**config.mk**
```make
export PLATFORM = ihp-sg13g2
export DESIGN_NAME = ce_ctrl
export DESIGN_NICKNAME = d
export VERILOG_FILES = /design/src/rtl/ce_pkg.sv /design/src/rtl/ce_wrap_cnt.sv /design/src/rtl/ce_ctrl.sv
export SDC_FILE = /design/constraint.sdc
export NUM_CORES = 1
export LEC_CHECK = 0
export ABC_CLOCK_PERIOD_IN_PS = 1900
export BUFFER_PORTS_ARGS = -buffer_cell sg13g2_buf_4
export CELL_PAD_IN_SITES_DETAIL_PLACEMENT = 0
export CELL_PAD_IN_SITES_GLOBAL_PLACEMENT = 1
export CORE_MARGIN = 20
export CORE_UTILIZATION = 40
export CTS_CLUSTER_DIAMETER = 200
export DETAILED_ROUTE_END_ITERATION = 12
export PLACE_DENSITY = 0.93
export SETUP_SLACK_MARGIN = 0.02
export SYNTH_ARGS = -nofsm -noshare
export SYNTH_HDL_FRONTEND = slang
export SYNTH_SLANG_ARGS = --single-unit
```
**constraint.sdc**
```tcl
create_clock -name clk -period 1.9 [get_ports clk]
set_clock_uncertainty 0.2 [all_clocks]
set_input_delay 0.19 -clock clk [delete_from_list [all_inputs] [get_ports clk]]
set_output_delay 0.19 -clock clk [all_outputs]
set_load 0.05 [all_outputs]
```
**src/rtl/ce_pkg.sv**
```systemverilog
// Shared types and helpers for the convolution-element controller.
// State encoding and a clog2 that never returns less than one bit.
package ce_pkg;

  typedef enum logic [1:0] {
    IDLE  = 2'd0,
    RUN   = 2'd1,
    DRAIN = 2'd2,
    DONE  = 2'd3
  } ce_state_e;

  function automatic int clog2w(input int v);
    return (v <= 1) ? 1 : $clog2(v);
  endfunction

endpackage

```
**src/rtl/ce_wrap_cnt.sv**
```systemverilog
// Modulo-MAX counter; wrap is high on the increment that returns to 0.
// Chained as channel -> column -> row address generator.
module ce_wrap_cnt #(
  parameter int MAX = 2,
  parameter int W   = 1
) (
  input  logic         clk,
  input  logic         rst,
  input  logic         clr,
  input  logic         inc,
  output logic [W-1:0] value,
  output logic         wrap
);

  localparam logic [W-1:0] LAST = W'(MAX - 1);

  logic [W-1:0] value_q;
  logic [W-1:0] value_d;

  assign wrap  = inc && (value_q == LAST);
  assign value = value_q;

  always_comb begin
    value_d = value_q;
    if (clr) begin
      value_d = '0;
    end else if (wrap) begin
      value_d = '0;
    end else if (inc) begin
      value_d = value_q + W'(1);
    end
  end

  always_ff @(posedge clk) begin
    if (rst) begin
      value_q <= '0;
    end else begin
      value_q <= value_d;
    end
  end

endmodule

```
**src/rtl/ce_ctrl.sv**
```systemverilog
// Sequencer for one convolution layer: walks (row, col, ch), tracks results.
// Optional stall counter enabled by defining CE_CTRL_PERF_EN.
module ce_ctrl
  import ce_pkg::*;
#(
  parameter  int CL_IN  = 3,
  parameter  int KERNEL = 3,
  parameter  int IMG_W  = 5,
  parameter  int IMG_H  = 5,
  localparam int OUT_W  = IMG_W - KERNEL + 1,
  localparam int OUT_H  = IMG_H - KERNEL + 1,
  localparam int CW     = clog2w(CL_IN),
  localparam int XW     = clog2w(OUT_W),
  localparam int YW     = clog2w(OUT_H)
) (
  input  logic          clk,
  input  logic          rst,
  input  logic          start,
  input  logic          abort,
  input  logic          win_valid,
  input  logic          ce_en_out,
  output logic          ce_en_in,
  output logic [CW-1:0] ch_idx,
  output logic [XW-1:0] col,
  output logic [YW-1:0] row,
  output logic          busy,
  output logic          done,
  output logic          err,
  output logic [31:0]   stall_cnt
);

  localparam int NPIX = OUT_W * OUT_H;
  localparam int PW   = clog2w(NPIX + 2);

  ce_state_e state_q;
  ce_state_e state_d;

  logic [PW-1:0] out_q;
  logic [PW-1:0] out_d;
  logic [PW-1:0] pix_q;
  logic [PW-1:0] pix_d;
  logic [PW-1:0] pix_now;
  logic          err_q;
  logic          err_d;

  logic run_st;
  logic active;
  logic start_acc;
  logic beat;
  logic ch_wrap;
  logic col_wrap;
  logic row_wrap;

  assign run_st    = (state_q == RUN);
  assign active    = run_st || (state_q == DRAIN);
  assign start_acc = (state_q == IDLE) && start;
  assign beat      = run_st && win_valid && !abort;

  ce_wrap_cnt #(.MAX(CL_IN), .W(CW)) u_ch (
    .clk   (clk),
    .rst   (rst),
    .clr   (start_acc),
    .inc   (beat),
    .value (ch_idx),
    .wrap  (ch_wrap)
  );

  ce_wrap_cnt #(.MAX(OUT_W), .W(XW)) u_col (
    .clk   (clk),
    .rst   (rst),
    .clr   (start_acc),
    .inc   (ch_wrap),
    .value (col),
    .wrap  (col_wrap)
  );

  ce_wrap_cnt #(.MAX(OUT_H), .W(YW)) u_row (
    .clk   (clk),
    .rst   (rst),
    .clr   (start_acc),
    .inc   (col_wrap),
    .value (row),
    .wrap  (row_wrap)
  );

  // A result on the beat that completes its pixel is legal.
  assign pix_now = pix_q + PW'(ch_wrap);

  always_comb begin
    state_d = state_q;
    unique case (state_q)
      IDLE: begin
        if (start) state_d = RUN;
      end
      RUN: begin
        if (abort)         state_d = IDLE;
        else if (row_wrap) state_d = DRAIN;
      end
      DRAIN: begin
        if (abort)                    state_d = IDLE;
        else if (out_q >= PW'(NPIX))  state_d = DONE;
      end
      DONE: begin
        state_d = IDLE;
      end
      default: begin
        state_d = IDLE;
      end
    endcase
  end

  always_comb begin
    out_d = out_q;
    pix_d = pix_q;
    err_d = err_q;
    if (start_acc) begin
      out_d = '0;
      pix_d = '0;
      err_d = 1'b0;
    end else begin
      if (ch_wrap) begin
        pix_d = pix_q + PW'(1);
      end
      if (ce_en_out && active && !abort && (out_q != '1)) begin
        out_d = out_q + PW'(1);
      end
      if (ce_en_out && !active) begin
        err_d = 1'b1;
      end else if (ce_en_out && (out_q >= pix_now)) begin
        err_d = 1'b1;
      end
    end
  end

  always_ff @(posedge clk) begin
    if (rst) begin
      state_q <= IDLE;
      out_q   <= '0;
      pix_q   <= '0;
      err_q   <= 1'b0;
    end else begin
      state_q <= state_d;
      out_q   <= out_d;
      pix_q   <= pix_d;
      err_q   <= err_d;
    end
  end

  assign ce_en_in = beat;
  assign busy     = active;
  assign done     = (state_q == DONE);
  assign err      = err_q;

`ifdef CE_CTRL_PERF_EN
  logic [31:0] stall_q;
  logic [31:0] stall_d;

  always_comb begin
    stall_d = stall_q;
    if (start_acc) begin
      stall_d = '0;
    end else if (run_st && !win_valid && (stall_q != '1)) begin
      stall_d = stall_q + 32'd1;
    end
  end

  always_ff @(posedge clk) begin
    if (rst) begin
      stall_q <= '0;
    end else begin
      stall_q <= stall_d;
    end
  end

  assign stall_cnt = stall_q;
`else
  assign stall_cnt = '0;
`endif

endmodule

```
Word-level counts from Yosys, hierarchy flattened:

Cells that the tools add are included.

* word-level logic and storage cells: 54
* memories kept: 0
* memory bits (writable): 0
* latch bits: 0
* input port bits: 6
* register bits: 17
* memory bits (read-only): 0

* reductions and logical operators: 21
* mux-type cells: 8
* $lt $le $gt $ge: 2
* bitwise logic cells: 0
* equality and inequality tests: 10
* shifts and indexed selects: 0
* divide/modulo/power cells: 0
* add/subtract/negate cells: 6
* multipliers: 0

Operators with widths (number)
* logical AND 1 bit: 11
* == test 2 bit, second input constant: 5
* 2-to-1 mux 2 bit: 5
* OR reduction 3 bit: 3
* adder 4 x 1 -> 4 bit, second input constant: 2
* case mux 2 bit (4 select lines): 1
* adder 2 x 1 -> 2 bit, second input constant: 3
* inequality test 3 x 2 -> 1 bit, second input constant: 2
* adder 4 x 1 -> 4 bit: 1
* greater-or-equal comparator 4 bit: 1
* greater-or-equal comparator 4 bit, second input constant: 1
* inequality test 4 bit, second input constant: 1
* AND reduction 3 bit: 1
* == test 2 x 1 -> 1 bit, second input constant: 1
* zero test 1 bit: 2
* zero test 2 bit: 1
* 2-to-1 mux 1 bit: 2
* inequality test 2 bit, second input constant: 1
* nonzero test 2 bit: 1
* OR reduction 2 bit: 1
* logical OR 1 bit: 1

Depth between registers and ports, before layout:

Gate-level depths: netlist of run 1.

* depth after elaboration: 9
* gate-level depth with buffers: 6
* gate-level depth less buffers: 6

Modules after synthesis:

Synthesis of run 1 repeated with hierarchy kept, for this count alone.

* cells, all modules: 152
* area, all modules: 2013.9 um2

By module, submodules not included
* ce_ctrl: cells each 116, area an instance 1442.4 um2, times used 1
* ce_wrap_cnt: cells each 12, area an instance 190.5 um2, times used 3

Worst setup path before layout of run 1:

No wires, ideal clock.

* kind: reg-to-reg
* start: register u_ch.value_q[1] (netlist: u_ch.value[1])
* end: register err_q (netlist: err)
* required time: 1565 ps
* setup time: 135 ps
* setup slack: 510 ps
* buffers on the path: 0
* data arrival time: 1055 ps
* cell stages (with the launch flop): 6
* cell sequence: dfrbpq_1 nand2b_1 nor4_2 a21oi_1 nor4_2 a221oi_1

* word-level cells in the longest chain between the ends: 6

Ends and longest elaborated chain
* start, declared: line ce_wrap_cnt.sv:17 `logic [W-1:0] value_q;`
* start signal, assigned: line ce_wrap_cnt.sv:38 `value_q <= value_d;`
* == test 2 bit: line ce_wrap_cnt.sv:20 `assign wrap = inc && (value_q == LAST);`
* logical AND 1 bit: line ce_wrap_cnt.sv:20
* adder 4 x 1 -> 4 bit: line ce_ctrl.sv:87 `assign pix_now = pix_q + PW'(ch_wrap);`
* greater-or-equal comparator 4 bit: line ce_ctrl.sv:129 `end else if (ce_en_out && (out_q >= pix_now)) begin`
* logical AND 1 bit: line ce_ctrl.sv:129
* nonzero test 2 bit (no source line)
* end signal, assigned: line ce_ctrl.sv:145 `err_q <= err_d;`
* end, declared: line ce_ctrl.sv:43 `logic err_q;`

Every way passes these cells.
A chain may end at the register's enable or synchronous reset.

Final worst setup path of run 1:

* start: input port abort
* end: register state_q[0]

* word-level cells in the longest chain between the ends: 7

Ends and longest elaborated chain
* start, declared: line ce_ctrl.sv:19 `input logic abort,`
* zero test 1 bit: line ce_ctrl.sv:57 `assign beat = run_st && win_valid && !abort;`
* logical AND 1 bit: line ce_ctrl.sv:57
* logical AND 1 bit (3 in a row): line ce_wrap_cnt.sv:20
* inequality test 3 x 2 -> 1 bit (no source line)
* AND reduction 3 bit (no source line)
* end signal, assigned: line ce_ctrl.sv:142 `state_q <= state_d;`
* end, declared: line ce_ctrl.sv:35 `ce_state_e state_q;`

Several ways; a longest one is shown, not always the timed one.

==> results of run 1 <==
-- logic make-up (layout without fill, tap and decap cells) --
group	count (synthesis)	after routing
and+or+nand+nor	69	69
xor gates and xnor gates	6	6
other	2	49
muxes	1	1
AOI/OAI and AO/OA	23	23
DFF	17	17
buffers and inverters	46	41
-- layer usage --
metal   part of all wire [%]  vias up  global-route usage, %
Metal1                     -      564                      -
Metal2                    59      468                   13.0
Metal3                    39       26                   6.93
Metal4                   2.0        0                 0.0764
Metal5                     0        -                      0
-- metrics by stage --
step	hold WS [ns]	total power (uW)	worst slack, ns	instance area, sq um	cells
final	0.0557	799	0.103	2630	206
after global routing	0.0553	831	0.0254	2630	206
after CTS	0.0381	803	0.0690	2610	205
after detailed placement	0.115	606	0.484	2470	194
after global placement	0.117	605	0.568	2470	194
after floorplan	0.0458	600	0.510	2490	211
-- what timing repair did --
item / 4_1_cts / 5_1_grt
hold endpoints to repair: 2 / 0
setup buffers: 0 / 1
hold buffers: 3 / 0
resized for setup: 0 / 1
endpoints found under the setup margin: 0 / 1
-- worst min-delay path by stage --
stage                                startpoint                 endpoint  slack, ns  depth (start not counted)
after floorplan                             rst  state_q[0]$_SDFFE_PP0P_       0.05                          1
after global placement    pix_q[3]$_SDFFE_PP0P_    pix_q[3]$_SDFFE_PP0P_       0.12                          2
after detailed placement  pix_q[3]$_SDFFE_PP0P_    pix_q[3]$_SDFFE_PP0P_       0.11                          2
after CTS                                 start         err$_SDFFE_PP0P_       0.04                          4
after global routing                      start         err$_SDFFE_PP0P_       0.06                          4
final                                     start         err$_SDFFE_PP0P_       0.06                          4
-- power by group through the flow --
stage | logic [uW] | clock network, uW | registers (uW)
final | 116 | 192 | 492
after global placement | 108 | 0 | 497
after detailed placement | 108 | 0 | 497
after floorplan | 101 | 0 | 499
after global routing | 124 | 216 | 491
after CTS | 113 | 198 | 491
-- cell usage in the layout, fill, tap and decap left out, drive strengths merged, types with 6 or more instances in the layout --
master	synthesis	routed
inv	11	14
nand3	6	6
a21oi	13	13
nor2	16	16
nor4	6	6
nor2b	7	7
nand2	14	14
tielo	1	32
dfrbpq	17	17
tiehi	1	17
o21ai	6	6
nor3	9	9
buf	35	24
-- critical path, delay by kind of cell --
kind,cells,cell delay [ns]
and+or+nand+nor,4,0.58
buffers and inverters,3,0.84
AOI/OAI and AO/OA,1,0.06
-- layout make-up --
cell class                 instances  area, sq um
clock inverter                     3         16.3
inverter                          11         59.9
tie                               49          356
fill                             287         2340
multi-input combinational         99          994
sequential                        17          833
timing repair buffer              22          296
clock buffer                       5         72.6
-- flip-flops by register name (all words and copies together), names as in the netlist --
register	flops
out_q	4
pix_q	4
state_q	2
u_ch.value	2
u_col.value	2
u_row.value	2
err	1
==> run_results.csv, run 1 <==
group,metric,value,unit
status,status,"finished, final reports clean",
logic_synthesis,ys_warn_count,1,
placement,dpl.hpwl,3530,microns
floorplan,die_area,12800,sq um
layout,drive_gt1_share,13.1,%
logic_synthesis,synth_xor_area_share,4.05,%
floorplan,start_util,43.3,%
cts,ctsHtreeMaxLevel,2,
worst_setup_path,worstPathArrival,1.67,ns
floorplan,die_w,113,microns
cts,clkSinkCount,17,
power_and_ir_drop,swShare,23.5,%
layout,post-route-util,52.9,%
power_and_ir_drop,ir_drop,0.00222,V
logic_synthesis,synth_top_area_cell,"dfrbpq_1",
worst_setup_path,cp_data_required_time,1.78,ns
timing,tns,0,ns
logic_synthesis,synthMuxAreaShare,0.845,%
layout,nets,211,
worst_setup_path,critPathSlowestCell,"dlygate4sd3_1",
min_path,hold_class,"input port to flop",
worst_setup_path,rr_startpoint,"state_q[0]$_SDFFE_PP0P_",
route,wirelength,4320,microns
worst_setup_path,slowest_delay,0.39,ns
floorplan,dieHeight,113,microns
timing,slew_headroom,89.7,%
route,drc,0,
worst_setup_path,crit_fanout,6,
layout,synthToLayoutAreaGrowth,22.3,%
global_routing,grt_pass1_vias,1073,
route,num_vias,1058,
timing,period_share,94.6,%
power_and_ir_drop,seq_power_share,61.5,%
logic_synthesis,synth_most_common_cell,"buf_1",
cts,clk_path_buf_depth,2,
logic_synthesis,synth_seq_cells,17,
logic_synthesis,synth-simple-area-share,30.4,%
worst_setup_path,critPathLaunchType,"input port",
route,vias_per_cell,5.14,
power_and_ir_drop,p_int,612,uW
worst_setup_path,critPathLaunch,"abort",
global_routing,grt_pass1_wl,6720,microns
cts,clk_latency,0.19,ns
timing,finalMaxSlewViolations,0,
floorplan,ios,48,
worst_setup_path,cp-endpoint,"state_q[0]$_SDFFE_PP0P_",
worst_setup_path,critical_path_class,"input port to flop",
logic_synthesis,synth_cell_types,26,
placement,place_congestion,0.482,
logic_synthesis,synth_top_area_share,38.8,%
timing,setup_viol,0,
route,wl_per_cell,21.0,microns
logic_synthesis,syn_inst,164,
logic_synthesis,synth_area_leaders,"dfrbpq_1 39%, buf_1 12%, a21oi_1 5.5%",
timing,rsz0062_at_grt,"false",
cts,ctsRootBufferMaster,"buf_4",
worst_setup_path,crit_top_cell,"dlygate4sd3_1",
placement,portBuffers,15,
worst_setup_path,reg2reg_to,"state_q[0]$_SDFFE_PP0P_",
worst_setup_path,ff2ff_setup_slack,0.20,ns
layout,antenna_cells,0,
timing,fmax,556,MHz
timing,tightest_slew,0.258,ns
cts,cts_buffers,5,
job,max_cap_viol_count,0,
logic_synthesis,synth_compound_area_share,10.6,%
logic_synthesis,synth_comb_area_leader,"simple AND/OR/NAND/NOR gates",
power_and_ir_drop,leakagePower,0.155,uW
worst_setup_path,path_cells,"dlygate4sd3_1 -> buf_4 -> nor2b_1 -> nand4_1 -> nor3_2 -> or3_1 -> a221oi_1 -> dlygate4sd3_1",
route,drt_iter0_drc,76,
timing,finalHoldViolCount,0,
power_and_ir_drop,p_per_area,304,nW/um^2
logic_synthesis,ys.flop_type,"dfrbpq_1",
logic_synthesis,synth.avg_cell_area,13.1,sq um
global_routing,grt_max_degree,9,
timing,min_period,1.80,ns
power_and_ir_drop,power_frac_clock,24.0,%
route,drt_pass1_iterations,4,
global_routing,antenna_found_initial,0,
route,antenna_left,0,
logic_synthesis,ys_seq_area_share,38.8,%
timing,drv_fanout,0,
global_routing,grt.total_usage,4.81,%
power_and_ir_drop,p_comb_share,14.5,%
floorplan,tap_cells,0,
logic_synthesis,netlist_area,2150,sq um
logic_synthesis,yosys-top-cells-count,"35 x buf_1, 17 x dfrbpq_1, 16 x nor2_1, 14 x nand2_1, 13 x a21oi_1",
cts,clk_pin_slew_worst_paths,0.04,ns
worst_setup_path,ff2ff_path_depth,6,
route,wl_metal3,1680,microns
route,wl_metal4,88,microns
floorplan,fp-row-count,18,
worst_setup_path,endpoint_kind,"flop",
power_and_ir_drop,p_switching,187,uW
cts,cts_tree,"done",
route,wl_metal2,2550,microns
floorplan,coreArea,4960,sq um
global_routing,grt_remaining_overflow,0,
Power figures use the tool's default switching activity.
==> inputs of run 2 (changes only) <==
CTS_BUF_LIST = sg13g2_buf_16   (was not set)
==> run 2 against run 1 <==
  * Setup slack improved by 0.12 ns
  * Largest power group is now the clock network
  * Highest routed layer unchanged
  * Register-to-register slack improved by 0.28 ns
  * First-iteration DRC count rose by 71%
  * Cell area rose by 4.7%
  * Sequential power barely moved
  * Total power rose by 41%
  * Sequential cell count did not move
  * Utilization rose by 2.5 points
  * Cell count fell by 0.97%
  * Non-clock buffer count fell by 2
  * Wire length rose by 0.97%
==> run_results.csv, run 2 (same netlist as run 1, synthesis figures left out) <==
group,metric,value,unit
status,status,"finished, final reports clean",
power_and_ir_drop,leakagePower,0.152,uW
timing,min_period,1.67,ns
cts,clk_latency,0.13,ns
cts,ctsRootBufferMaster,"buf_16",
route,wirelength,4360,microns
worst_setup_path,ff2ff_setup_slack,0.48,ns
power_and_ir_drop,p_per_area,410,nW/um^2
floorplan,coreArea,4960,sq um
timing,rsz0062_at_grt,"false",
worst_setup_path,critPathLaunchType,"input port",
worst_setup_path,worstPathArrival,1.47,ns
layout,top_regs,"out_q x4, pix_q x4",
floorplan,die_area,12800,sq um
cts,clkSinkCount,17,
layout,post-route-util,55.4,%
global_routing,antenna_found_initial,0,
timing,tns,0,ns
min_path,hold_depth,3,
timing,hold_ws,0.0386,ns
floorplan,start_util,43.3,%
route,drt_pass1_iterations,4,
layout,antenna_cells,0,
placement,place_congestion,0.482,
layout,nets,209,
global_routing,grt_pass1_wl,6850,microns
job,max_cap_viol_count,0,
cts,cts_buffers,5,
timing,drv_fanout,0,
worst_setup_path,endpoint_kind,"flop",
route,drc,0,
route,num_vias,1054,
power_and_ir_drop,ir_drop,0.00352,V
layout,fillCellCount,276,
timing,fmax,597,MHz
layout,final_common_cell,"tielo",
worst_setup_path,cp_data_required_time,1.69,ns
cts,postCtsSetupBuffers,0,
route,wl_per_cell,21.4,microns
layout,regArea,833,sq um
layout,synthToLayoutAreaGrowth,28.0,%
timing,slew_headroom,89.4,%
route,vias_per_cell,5.17,
layout,multiInputGateArea,987,sq um
global_routing,grt_pass1_vias,1067,
placement,placed_area,2470,sq um
layout,most-common-layout-cells,"32 x tielo, 17 x dfrbpq_1, 17 x tiehi, 16 x nor2_1, 15 x buf_4",
route,antenna_left,0,
floorplan,die_w,113,microns
layout,drive_gt1_share,12.7,%
worst_setup_path,ff2ff_path_depth,5,
cts,cts_tree,"done",
cts,ctsHtreeMaxLevel,2,
min_path,hold_class,"input port to flop",
placement,dpl.hpwl,3530,microns
timing,finalHoldViolCount,0,
cts,clk_path_buf_depth,2,
floorplan,tap_cells,0,
global_routing,grt_max_degree,9,
floorplan,fp-row-count,18,
timing,period_share,88.1,%
cts,clk_pin_slew_worst_paths,0.02,ns
placement,portBuffers,15,
timing,tightest_slew,0.266,ns
global_routing,grt.total_usage,5.00,%
layout,post-route-cell-area,2750,sq um
worst_setup_path,crit_fanout,6,
global_routing,grt_remaining_overflow,0,
worst_setup_path,critical_path_class,"input port to flop",
floorplan,dieHeight,113,microns
floorplan,ios,48,
timing,finalMaxSlewViolations,0,
route,drt_iter0_drc,130,
timing,setup_viol,0,
## run 2: cell count changes in the layout (fill, tap and decap cells not counted)
cell / delta
buf_16: +5
dlygate4sd3_1: -1
buf_1: -1
nor3_2: -1
buf_4: -5
nor3_1: +1
## run 2: repair_timing
item / CTS / global route
hold buffers: 2 / 0
gates resized for setup: 0 / 0
hold endpoints to repair: 2 / 0
## run 2: cell type report
class / count / share of cell area (%)
tie cells: 49 / 12.9
repair buffers: 20 / 9.89
flip-flops and latches: 17 / 30.3
multi-input cells: 99 / 35.9
clock buffers: 5 / 8.25
clock inverters: 3 / 0.594
inverters: 11 / 2.18
## run 2: final timing paths
path,startpoint,endpoint
hold reg to reg,pix_q[3]$_SDFFE_PP0P_,pix_q[3]$_SDFFE_PP0P_
hold / removal,start,state_q[0]$_SDFFE_PP0P_
setup / recovery,abort,err$_SDFFE_PP0P_
setup reg to reg,state_q[1]$_SDFFE_PP0P_,err$_SDFFE_PP0P_
## run 2: critical path: stages
cell and delay, ns:
dlygate4sd3_1 0.36, buf_4 0.09, nand2b_2 0.13, nor4_2 0.27
a21oi_1 0.18, nor4_2 0.14, a221oi_1 0.11
## run 2: routing by layer
metal   up-vias  GRT usage [%]  part of all wire (%)  routed length [microns]
Metal2      458           13.5                    57                     2470
Metal4        0         0.0764                   4.3                      188
Metal5        -              0                     0                        0
Metal3       36           7.24                    39                     1700
Metal1      560              -                     -                        -
## run 2: stage by stage
step / cells / setup WS [ns] / total power (uW)
2_1_floorplan: 211 / 0.510 / 600
3_3_place_gp: 194 / 0.568 / 605
3_5_place_dp: 194 / 0.484 / 606
4_1_cts: 204 / 0.241 / 1130
5_1_grt: 204 / 0.184 / 1160
6_report: 204 / 0.226 / 1130
## run 2: report_power, final
group | switching [uW] | internal, uW | total [uW]
Clock | 132 | 387 | 519
Sequential | 3.62 | 490 | 494
Combinational | 93.3 | 20.8 | 114
Total | 229 | 898 | 1130
==> inputs of run 3 (changes only) <==
REMOVE_ABC_BUFFERS = 1   (was not set)
==> run 3 against run 2 <==
  * Register-to-register slack worse by 0.07 ns
  * Largest cell class unchanged
  * Setup slack better by 0.19 ns
  * Clock power hardly changed
==> run_results.csv, run 3 (same netlist as run 1, synthesis figures left out) <==
group,metric,value,unit
worst_setup_path,crit_fanout,7,
layout,top_regs,"out_q x4, pix_q x4",
placement,placed_area,2470,sq um
route,wirelength,4340,microns
worst_setup_path,endpoint_kind,"flop",
worst_setup_path,critical-path-top-delay-family,"simple AND/OR/NAND/NOR gates",
power_and_ir_drop,power_frac_clock,45.9,%
timing,finalHoldViolCount,0,
job,max_cap_viol_count,0,
layout,drive_gt1_share,12.8,%
layout,nets,208,
timing,setup_viol,0,
layout,synthToLayoutAreaGrowth,27.3,%
status,status,"finished, final reports clean",
floorplan,start_util,43.3,%
worst_setup_path,crit_buf_inv,0,
cts,ctsRootBufferMaster,"buf_16",
floorplan,dieHeight,113,microns
global_routing,grt.total_usage,4.89,%
timing,min_period,1.49,ns
worst_setup_path,critPathSlowestCell,"nor4_2",
route,wl_per_cell,21.4,microns
route,wl_metal4,130,microns
timing,fmax,673,MHz
power_and_ir_drop,p_per_area,412,nW/um^2
cts,clk_pin_slew_worst_paths,0.02,ns
global_routing,grt_max_degree,9,
power_and_ir_drop,power,1130,uW
timing,tns,0,ns
timing,rsz0062_at_grt,"false",
cts,postCtsSetupBuffers,0,
power_and_ir_drop,swShare,20.3,%
layout,regArea,833,sq um
global_routing,grt_pass1_wl,6830,microns
cts,ctsHtreeMaxLevel,2,
route,num_vias,1062,
route,drt_pass1_iterations,4,
worst_setup_path,crit_top_cell,"nor4_2",
placement,place_congestion,0.503,
floorplan,die_area,12800,sq um
layout,final_common_cell,"tielo",
global_routing,grt_remaining_overflow,0,
worst_setup_path,worstPathArrival,1.27,ns
cts,clk_path_buf_depth,2,
global_routing,antenna_found_initial,0,
worst_setup_path,cp_data_required_time,1.69,ns
timing,tightest_slew,0.292,ns
floorplan,fp-row-count,18,
floorplan,die_w,113,microns
layout,post-route-util,55.1,%
timing,slew_headroom,88.4,%
timing,drv_fanout,0,
placement,portBuffers,15,
route,antenna_left,0,
timing,finalMaxSlewViolations,0,
cts,clk_latency,0.13,ns
floorplan,ios,48,
worst_setup_path,critPathLaunchType,"flop",
route,vias_per_cell,5.23,
layout,multiInputGateArea,987,sq um
cts,cts_buffers,5,
floorplan,coreArea,4960,sq um
power_and_ir_drop,p_comb_share,10.2,%
power_and_ir_drop,leakagePower,0.154,uW
route,drt_iter0_drc,67,
worst_setup_path,slowest_delay,0.29,ns
power_and_ir_drop,ir_drop,0.00358,V
timing,period_share,78.3,%
route,wl_metal3,1890,microns
power_and_ir_drop,seq_power_share,43.9,%
worst_setup_path,critical_path_class,"flop to flop",
layout,antenna_cells,0,
placement,dpl.hpwl,3520,microns
power_and_ir_drop,p_switching,228,uW
floorplan,tap_cells,0,
route,drc,0,
layout,fillCellCount,278,
layout,most-common-layout-cells,"32 x tielo, 17 x dfrbpq_1, 17 x tiehi, 16 x nor2_1, 15 x buf_4",
route,wl_metal2,2320,microns
worst_setup_path,path_cells,"nand2b_2 -> nor4_2 -> a21oi_1 -> nor4_2 -> a221oi_1",
cts,clkSinkCount,17,
global_routing,grt_pass1_vias,1050,
layout,post-route-cell-area,2730,sq um
min_path,hold_class,"input port to flop",
power_and_ir_drop,p_int,897,uW
cts,cts_tree,"done",
run 3: worst paths after layout:
kind / startpoint / to / slack, ns / cells past startpoint
worst max-delay path: state_q[1]$_SDFFE_PP0P_ / err$_SDFFE_PP0P_ / 0.41 / 5
worst min register to register: out_q[0]$_SDFFE_PP0P_ / out_q[0]$_SDFFE_PP0P_ / 0.11 / 2
worst min-delay path: abort / state_q[1]$_SDFFE_PP0P_ / 0.01 / 2
worst max register to register: state_q[1]$_SDFFE_PP0P_ / err$_SDFFE_PP0P_ / 0.41 / 5
run 3: metrics by stage:
stage	hold slack, ns	std cells	worst slack [ns]
finish	0.0138	203	0.413
global route	0.0129	203	0.315
CTS	0.00648	203	0.413
detailed placement	0.107	194	0.460
global placement	0.0987	194	0.567
floorplan	0.0458	176	0.510
run 3: power groups by stage:
| stage | logic, uW | registers, uW | clock network (uW) |
|---|---|---|---|
| floorplan | 87.0 | 500 | 0 |
| global placement | 108 | 497 | 0 |
| detailed placement | 108 | 497 | 0 |
| CTS | 110 | 494 | 525 |
| global route | 123 | 494 | 541 |
| finish | 115 | 494 | 517 |
run 3: repair_timing:
item | 4_1_cts | 5_1_grt
hold buffers | 1 | 0
resized for setup | 0 | 0
endpoints found under the hold margin | 2 | 0
run 3: layout make-up:
cell class | instances | area share (%)
Tie cell | 49 | 13.0
Inverter | 11 | 2.19
Timing Repair Buffer | 19 | 9.36
Clock inverter | 3 | 0.597
Multi-Input combinational cell | 99 | 36.1
Sequential cell | 17 | 30.5
Clock buffer | 5 | 8.29
run 3: routing by layer:
| layer | part of all wire [%] | global-route usage, % | vias to the layer above |
|---|---|---|---|
| Metal1 | - | - | 559 |
| Metal2 | 53 | 13.4 | 478 |
| Metal3 | 43 | 6.84 | 25 |
| Metal4 | 3.0 | 0.229 | 0 |
| Metal5 | 0 | 0 | - |
